<file path="config.mk">
export PLATFORM = asap7
export DESIGN_NAME = dmem_arbiter
export DESIGN_NICKNAME = d
export VERILOG_FILES = /design/src/rtl/dmem_arbiter.sv
export SDC_FILE = /design/constraint.sdc
export NUM_CORES = 1
export LEC_CHECK = 0
export ABC_AREA = 1
export BUFFER_PORTS_ARGS = -buffer_cell BUFx3_ASAP7_75t_R
export CORE_ASPECT_RATIO = 0.5
export CORE_MARGIN = 3
export CORE_UTILIZATION = 48
export CORNER = TC
export DETAILED_ROUTE_END_ITERATION = 10
export PLACE_DENSITY = 0.87
export SLEW_MARGIN = 0
export SYNTH_ARGS = -nofsm -noshare
export SYNTH_HDL_FRONTEND = slang
export SYNTH_SLANG_ARGS = --single-unit
</file>
<file path="constraint.sdc">
# times in ps, capacitances in fF
create_clock -name iClk -period 740 [get_ports iClk]
set_input_delay 74 -clock iClk [delete_from_list [all_inputs] [get_ports iClk]]
set_output_delay 74 -clock iClk [all_outputs]
set_load 5 [all_outputs]
</file>
<file path="src/rtl/dmem_arbiter.sv">
// Two-port arbiter in front of a single-port data memory: round-robin grant, locked bursts bounded by MAX_LOCK.
// Optional perf counters are compiled in when DMEM_ARB_PERF_EN is defined.
module dmem_arbiter #(
  parameter int AW       = 32,
  parameter int DW       = 32,
  parameter int MAX_LOCK = 4,
  parameter int CNT_W    = 16
) (
  input  logic          iClk,
  input  logic          iReset_n,
  input  logic          iReq0,
  input  logic          iReq1,
  input  logic          iWe0,
  input  logic          iWe1,
  input  logic [AW-1:0] iAddr0,
  input  logic [AW-1:0] iAddr1,
  input  logic [DW-1:0] iWdata0,
  input  logic [DW-1:0] iWdata1,
  input  logic          iLock0,
  input  logic          iLock1,
  output logic          oGnt0,
  output logic          oGnt1,
  output logic [DW-1:0] oRdata0,
  output logic [DW-1:0] oRdata1,
  output logic          oRvalid0,
  output logic          oRvalid1,
  output logic          oMemWe,
  output logic [AW-1:0] oMemAddr,
  output logic [DW-1:0] oMemWdata,
  input  logic [DW-1:0] iMemRdata
`ifdef DMEM_ARB_PERF_EN
  ,
  output logic [CNT_W-1:0] oGntCnt0,
  output logic [CNT_W-1:0] oGntCnt1,
  output logic [CNT_W-1:0] oStallCnt
`endif
);

  localparam int LCW = $clog2(MAX_LOCK + 1);

  localparam logic [1:0] IDLE = 2'd0;
  localparam logic [1:0] OWN0 = 2'd1;
  localparam logic [1:0] OWN1 = 2'd2;

  logic [1:0]     state_q, state_d;
  logic           last_q, last_d;
  logic [LCW-1:0] cnt_q, cnt_d;
  logic [LCW-1:0] run;
  logic           gnt0, gnt1, cont, lock_g;
  logic [DW-1:0]  rdata0_q, rdata1_q;
  logic           rvalid0_q, rvalid1_q;

  // An owner that stops requesting falls back to normal arbitration in the same cycle.
  always_comb begin
    gnt0 = 1'b0;
    gnt1 = 1'b0;
    if (iReset_n) begin
      if (state_q == OWN0 && iReq0) begin
        gnt0 = 1'b1;
      end else if (state_q == OWN1 && iReq1) begin
        gnt1 = 1'b1;
      end else if (iReq0 && iReq1) begin
        gnt0 = last_q;
        gnt1 = ~last_q;
      end else begin
        gnt0 = iReq0;
        gnt1 = iReq1;
      end
    end
  end

  always_comb begin
    cont    = (state_q == OWN0 && gnt0) || (state_q == OWN1 && gnt1);
    run     = cont ? cnt_q + LCW'(1) : LCW'(1);
    lock_g  = gnt0 ? iLock0 : iLock1;
    state_d = IDLE;
    cnt_d   = '0;
    last_d  = last_q;
    if (gnt0 || gnt1) begin
      last_d = gnt1;
      // Reaching MAX_LOCK releases the lock; last_d already favours the other port.
      if (lock_g && run < LCW'(MAX_LOCK)) begin
        state_d = gnt0 ? OWN0 : OWN1;
        cnt_d   = run;
      end
    end
  end

  always_ff @(posedge iClk or negedge iReset_n) begin
    if (!iReset_n) begin
      state_q   <= IDLE;
      last_q    <= 1'b1;
      cnt_q     <= '0;
      rdata0_q  <= '0;
      rdata1_q  <= '0;
      rvalid0_q <= 1'b0;
      rvalid1_q <= 1'b0;
    end else begin
      state_q   <= state_d;
      last_q    <= last_d;
      cnt_q     <= cnt_d;
      rvalid0_q <= gnt0 & ~iWe0;
      rvalid1_q <= gnt1 & ~iWe1;
      if (gnt0 && !iWe0) rdata0_q <= iMemRdata;
      if (gnt1 && !iWe1) rdata1_q <= iMemRdata;
    end
  end

  always_comb begin
    oMemWe    = 1'b0;
    oMemAddr  = '0;
    oMemWdata = '0;
    if (gnt0) begin
      oMemWe    = iWe0;
      oMemAddr  = iAddr0;
      oMemWdata = iWdata0;
    end else if (gnt1) begin
      oMemWe    = iWe1;
      oMemAddr  = iAddr1;
      oMemWdata = iWdata1;
    end
  end

  assign oGnt0    = gnt0;
  assign oGnt1    = gnt1;
  assign oRdata0  = rdata0_q;
  assign oRdata1  = rdata1_q;
  assign oRvalid0 = rvalid0_q;
  assign oRvalid1 = rvalid1_q;

`ifdef DMEM_ARB_PERF_EN
  logic [CNT_W-1:0] gcnt0_q, gcnt1_q, stall_q;
  logic [1:0]       stall_inc;
  logic [CNT_W:0]   stall_sum;

  always_comb begin
    stall_inc = {1'b0, iReq0 & ~gnt0} + {1'b0, iReq1 & ~gnt1};
    stall_sum = {1'b0, stall_q} + (CNT_W + 1)'(stall_inc);
  end

  always_ff @(posedge iClk or negedge iReset_n) begin
    if (!iReset_n) begin
      gcnt0_q <= '0;
      gcnt1_q <= '0;
      stall_q <= '0;
    end else begin
      if (gnt0 && gcnt0_q != '1) gcnt0_q <= gcnt0_q + CNT_W'(1);
      if (gnt1 && gcnt1_q != '1) gcnt1_q <= gcnt1_q + CNT_W'(1);
      stall_q <= stall_sum[CNT_W] ? '1 : stall_sum[CNT_W-1:0];
    end
  end

  assign oGntCnt0  = gcnt0_q;
  assign oGntCnt1  = gcnt1_q;
  assign oStallCnt = stall_q;
`endif

endmodule

</file>
Word-level counts from Yosys, hierarchy flattened

Index checks and enable logic that the tools add are counted.

Bits in registers: 72
Latch bits: 0
Memory bits (writable): 0
Bits in read-only memories: 0
Input port bits: 168
Output and inout port bits: 133
Word-level logic and storage cells: 49
Memories: 0

Add/subtract/negate cells: 1
$mul: 0
Div/mod/pow operators: 0
Order comparisons: 1
Eq/ne operators: 2
Shift-type cells: 0
Mux-type cells: 21
Bitwise operators: 5
Reductions and logical operators: 12

Operators with widths:

| kind                  | number |
|---|---|
| $mux W32              | 4 |
| $mux W1               | 11 |
| $mux W3               | 3 |
| $logic_and A1 B1 Y1   | 8 |
| $mux W2               | 3 |
| $add A3 B1 Y3 const B | 1 |
| $lt A3 B3 Y1 const B  | 1 |
| $not A1 Y1            | 3 |
| $and A1 B1 Y1         | 2 |
| $eq A2 B1 Y1 const B  | 1 |
| $eq A2 B2 Y1 const B  | 1 |
| $logic_not A1 Y1      | 2 |
| $logic_or A1 B1 Y1    | 2 |

Depth between registers and ports, before layout

Word-level depth: 12
Gate-level depth with buffers: 10
Depth with buffers taken out: 8

Worst setup path after synthesis

Ideal clock, no wire load.

Kind: reg-to-output
Start point: register state_q[0]
End point: output port oMemAddr[0]
Arrival time: 253.6 ps
Required time: 666.0 ps
Setup slack: 412.4 ps
Stages on the path, launching flop included: 10
Path buffers: 2
Cells stage by stage: DFFASRHQNx1 NAND2x2 NOR2x2 INVx2 NAND2x1 NAND2x2 INVx2 BUFx3 BUFx3 AO22x2

Word-level cells in the longest chain between the ends: 7
Elaborated cells between the ends (all ways): 12
Classes of those cells: eq/ne: 2; mux: 8; reduce/logical: 2

RTL lines:

| what                   | RTL line | source |
|---|---|---|
| from (decl)            | 45       | `logic [1:0] state_q, state_d;` |
| from (signal assigned) | 99       | `state_q <= state_d;` |
| $eq A2 B2 Y1           | 60       | `end else if (state_q == OWN1 && iReq1) begin` |
| $logic_and A1 B1 Y1    | 60       |  |
| $mux W1                | 60       |  |
| $mux W1                | 58       | `if (state_q == OWN0 && iReq0) begin` |
| $mux W1                | 57       | `if (iReset_n) begin` |
| $mux W32               | 117      | `end else if (gnt1) begin` |
| $mux W32 (*)           | 113      | `if (gnt0) begin` |
| to (decl)              | 28       | `output logic [AW-1:0] oMemAddr,` |

Mark *: on every way between the ends. The rest lies on a longest branch, timed or not.

Worst setup path after layout

Start point: input port iReset_n
End point: output port oMemAddr[12]

Word-level cells in the longest chain between the ends: 3
Elaborated cells between the ends (all ways): 4
Classes of those cells: mux: 4

RTL lines:

| what         | RTL line | source |
|---|---|---|
| from (decl)  | 10       | `input logic iReset_n,` |
| $mux W1      | 57       |  |
| $mux W32     | 117      |  |
| $mux W32 (*) | 113      |  |

Marks and branches as above.

==> impl_metrics.tcl <==
set metrics [dict create \
    status "finished clean" \
    cts_buffer_depth 2 \
    cts_tree "done" \
    globalRoutem2Util_pct 14.5 \
    pre_cts_slack_ps 256 \
    rows 28 \
    clk_pin_slew_worst_paths_ps 24 \
    start_kind "primary input" \
    die_h_um 13.9 \
    setup_violations 0 \
    tightest_slew_ps 310 \
    track_usage_pct 9.44 \
    dieArea_um2 301 \
    start_util_pct 50.2 \
    switching_share_pct 42.9 \
    diodes 0 \
    clockRootBuffer "BUFx4" \
    synthTopCellsByArea "DFFASRHQNx1 (45%), OAI21x1 (14%), NAND2x1 (8.2%)" \
    period_minus_slack_ps 544 \
    syn_avg_cell_area_um2 0.149 \
    via_count 5172 \
    use_m3_pct 17.8 \
    fmax_ghz 1.84 \
    fin_skew_ps 4.19 \
    grt_overflow_total 0 \
    setup_tns_ps 0 \
    stdcell_count 815 \
    ir_drop_uv 1460 \
    place_area_um2 87.6 \
    place_congestion 0.545 \
    critical_path_arrival_ps 470 \
    cts_setup_buffers 0 \
    seq_power_share_pct 34.9 \
    yosysSeqAreaShare_pct 45.3 \
    wl_um 2460 \
    use_m4_pct 9.66 \
    fin_crit_sh_pct 73.5 \
    p_total_uw 457 \
    ys_types 22 \
    power_leakage_nw 71.7 \
    synth_top_area_cell "DFFASRHQNx1" \
    dr.pass1.iters 3 \
    rsz0062_at_grt "no" \
    cts.repair.resized 0 \
    design_area_um2 89.3 \
    drt_iter0_markers 152 \
    clock_latency_ps 63 \
    p_per_area_mw_per_mm2 5120 \
    ctsHoldBuffers 0 \
    maxCapViolations 0 \
    drv_slew 0 \
    worst_slack_ps 196 \
    dpl.hpwl_um 2180 \
    io_buffers 300 \
    hold_viol 0 \
    final_common_cell "BUFx3" \
    maxSlewHeadroom_pct 3.28 \
    vias_per_cell 6.35 \
    cp_max_fo 75 \
    switchingPower_uw 196 \
    layout_common_cells "BUFx3 (300), INVx1 (72), OAI21x1 (71), DFFASRHQNx1 (71), TIEHIx1 (71)" \
    nNetsFinal 922 \
    end_kind "output port" \
    synth_area_um2 59.4 \
    intPower_uw 261 \
    grt_pass1_vias 4650 \
    drive_gt1_share_pct 49.0 \
    p_clk_share_pct 16.7 \
    path_class "primary input to output port" \
    yosysWarnings 1 \
    grt_busiest_layer "M3" \
    dpl.cell_count 799 \
    fin_util_pct 75.4 \
    cts_sinks 71 \
    combPwrFrac_pct 48.5 \
    synth-seq-cells 71 \
    ant_nets 0 \
    core_um2 118 \
    wl_per_cell_um 3.01 \
    grt_max_degree 76 \
    grt_pass1_wl_um 3370 \
    yosys.area.top_type_share_pct 45.3 \
    h-tree-depth 3 \
    die_x_um 21.7 \
    crit_required_ps 666 \
    nFillCells 597 \
    cts_made_buffers 9 \
    io_pins 301 \
    syn2layout_area_growth_pct 50.2 \
    finalHoldWorstSlack_ps 22.8 \
    reg2reg_slack_ps 339 \
    synth_cells 399 \
    drc 0 \
    hp-class "primary input to async pin" \
]
==> path summary, 6_finish.rpt <==
check                                              from                       to  cells past startpoint
worst min register to register  oRdata1[27]$_DFFE_PN0P_  oRdata1[27]$_DFFE_PN0P_                      1
worst max-delay path                           iReset_n             oMemAddr[12]                      7
worst min-delay path                           iReset_n   oRdata0[5]$_DFFE_PN0P_                      1
worst max register to register     state_q[0]$_DFF_PN0_  oRdata0[19]$_DFFE_PN0P_                      8
min in group iClk                          iMemRdata[2]   oRdata1[2]$_DFFE_PN0P_                      3
max in group asynchronous                      iReset_n       last_q$_DFFE_PN1P_                      1
==> power by group through the flow <==
stage	clock (mW)	combinational, mW	sequential, mW
CTS	0.0771	0.226	0.160
global route	0.0807	0.232	0.161
floorplan	0	0.131	0.159
detailed placement	0	0.226	0.162
global placement	0	0.223	0.162
finish	0.0761	0.222	0.159
==> worst max-delay path: stages <==
cell     delay, ps
BUFx3           48
NAND2x1         73
INVx2           19
NAND2x2         19
INVx2           63
AO22x1          53
BUFx3           26
==> synth_stat cells <==
| cell | number |
|---|---|
| INVx1 | 72 |
| DFFASRHQNx1 | 71 |
| OAI21x1 | 71 |
| NAND2x1 | 56 |
| AO22x1 | 34 |
| AO22x2 | 31 |
| NAND2x2 | 13 |
| BUFx2 | 9 |
| BUFx3 | 9 |
| NOR2x1 | 8 |
| BUFx6f | 6 |
| INVx2 | 5 |
| AO21x1 | 2 |
| BUFx12f | 2 |
| BUFx4f | 2 |
| NOR2x2 | 2 |
| AND2x2 | 1 |
| AND3x1 | 1 |
| AOI21x1 | 1 |
| NAND3x2 | 1 |
| TIEHIx1 | 1 |
| XOR2x2 | 1 |
==> area by class of cell <==
type,count,area [um2],share of cell area (%)
multi-input combinational,222,26.0,29.1
inverter,77,3.44,3.85
clock buffer,11,1.20,1.34
sequential,71,26.9,30.1
clock inverter,5,0.496,0.555
tie,71,3.11,3.48
timing repair buffer,302,26.5,29.7
tap,56,1.63,1.83
==> state kept, by name, summed over array words and instances (netlist names) <==
signal and count:
last_q 1, oRvalid0 1, oRvalid1 1, oRdata1 32, state_q 2, cnt_q 2, oRdata0 32
==> logic make-up after synthesis <==
group	after synthesis	synth area share, %
other	1	0.0736
XOR/XNOR	1	0.270
AO/OA/AOI/OAI	139	29.5
AND/OR/NAND/NOR	82	13.9
buffers and inverters	105	11.0
flip-flops	71	45.3
==> layer usage <==
metal / up-vias / wire [um]
M7: - / 0
M6: 4 / 0
M5: 6 / 251
M4: 183 / 490
M3: 433 / 1050
M2: 2608 / 660
M1: 1938 / -
Note: power is estimated with default switching activity, not from simulation.
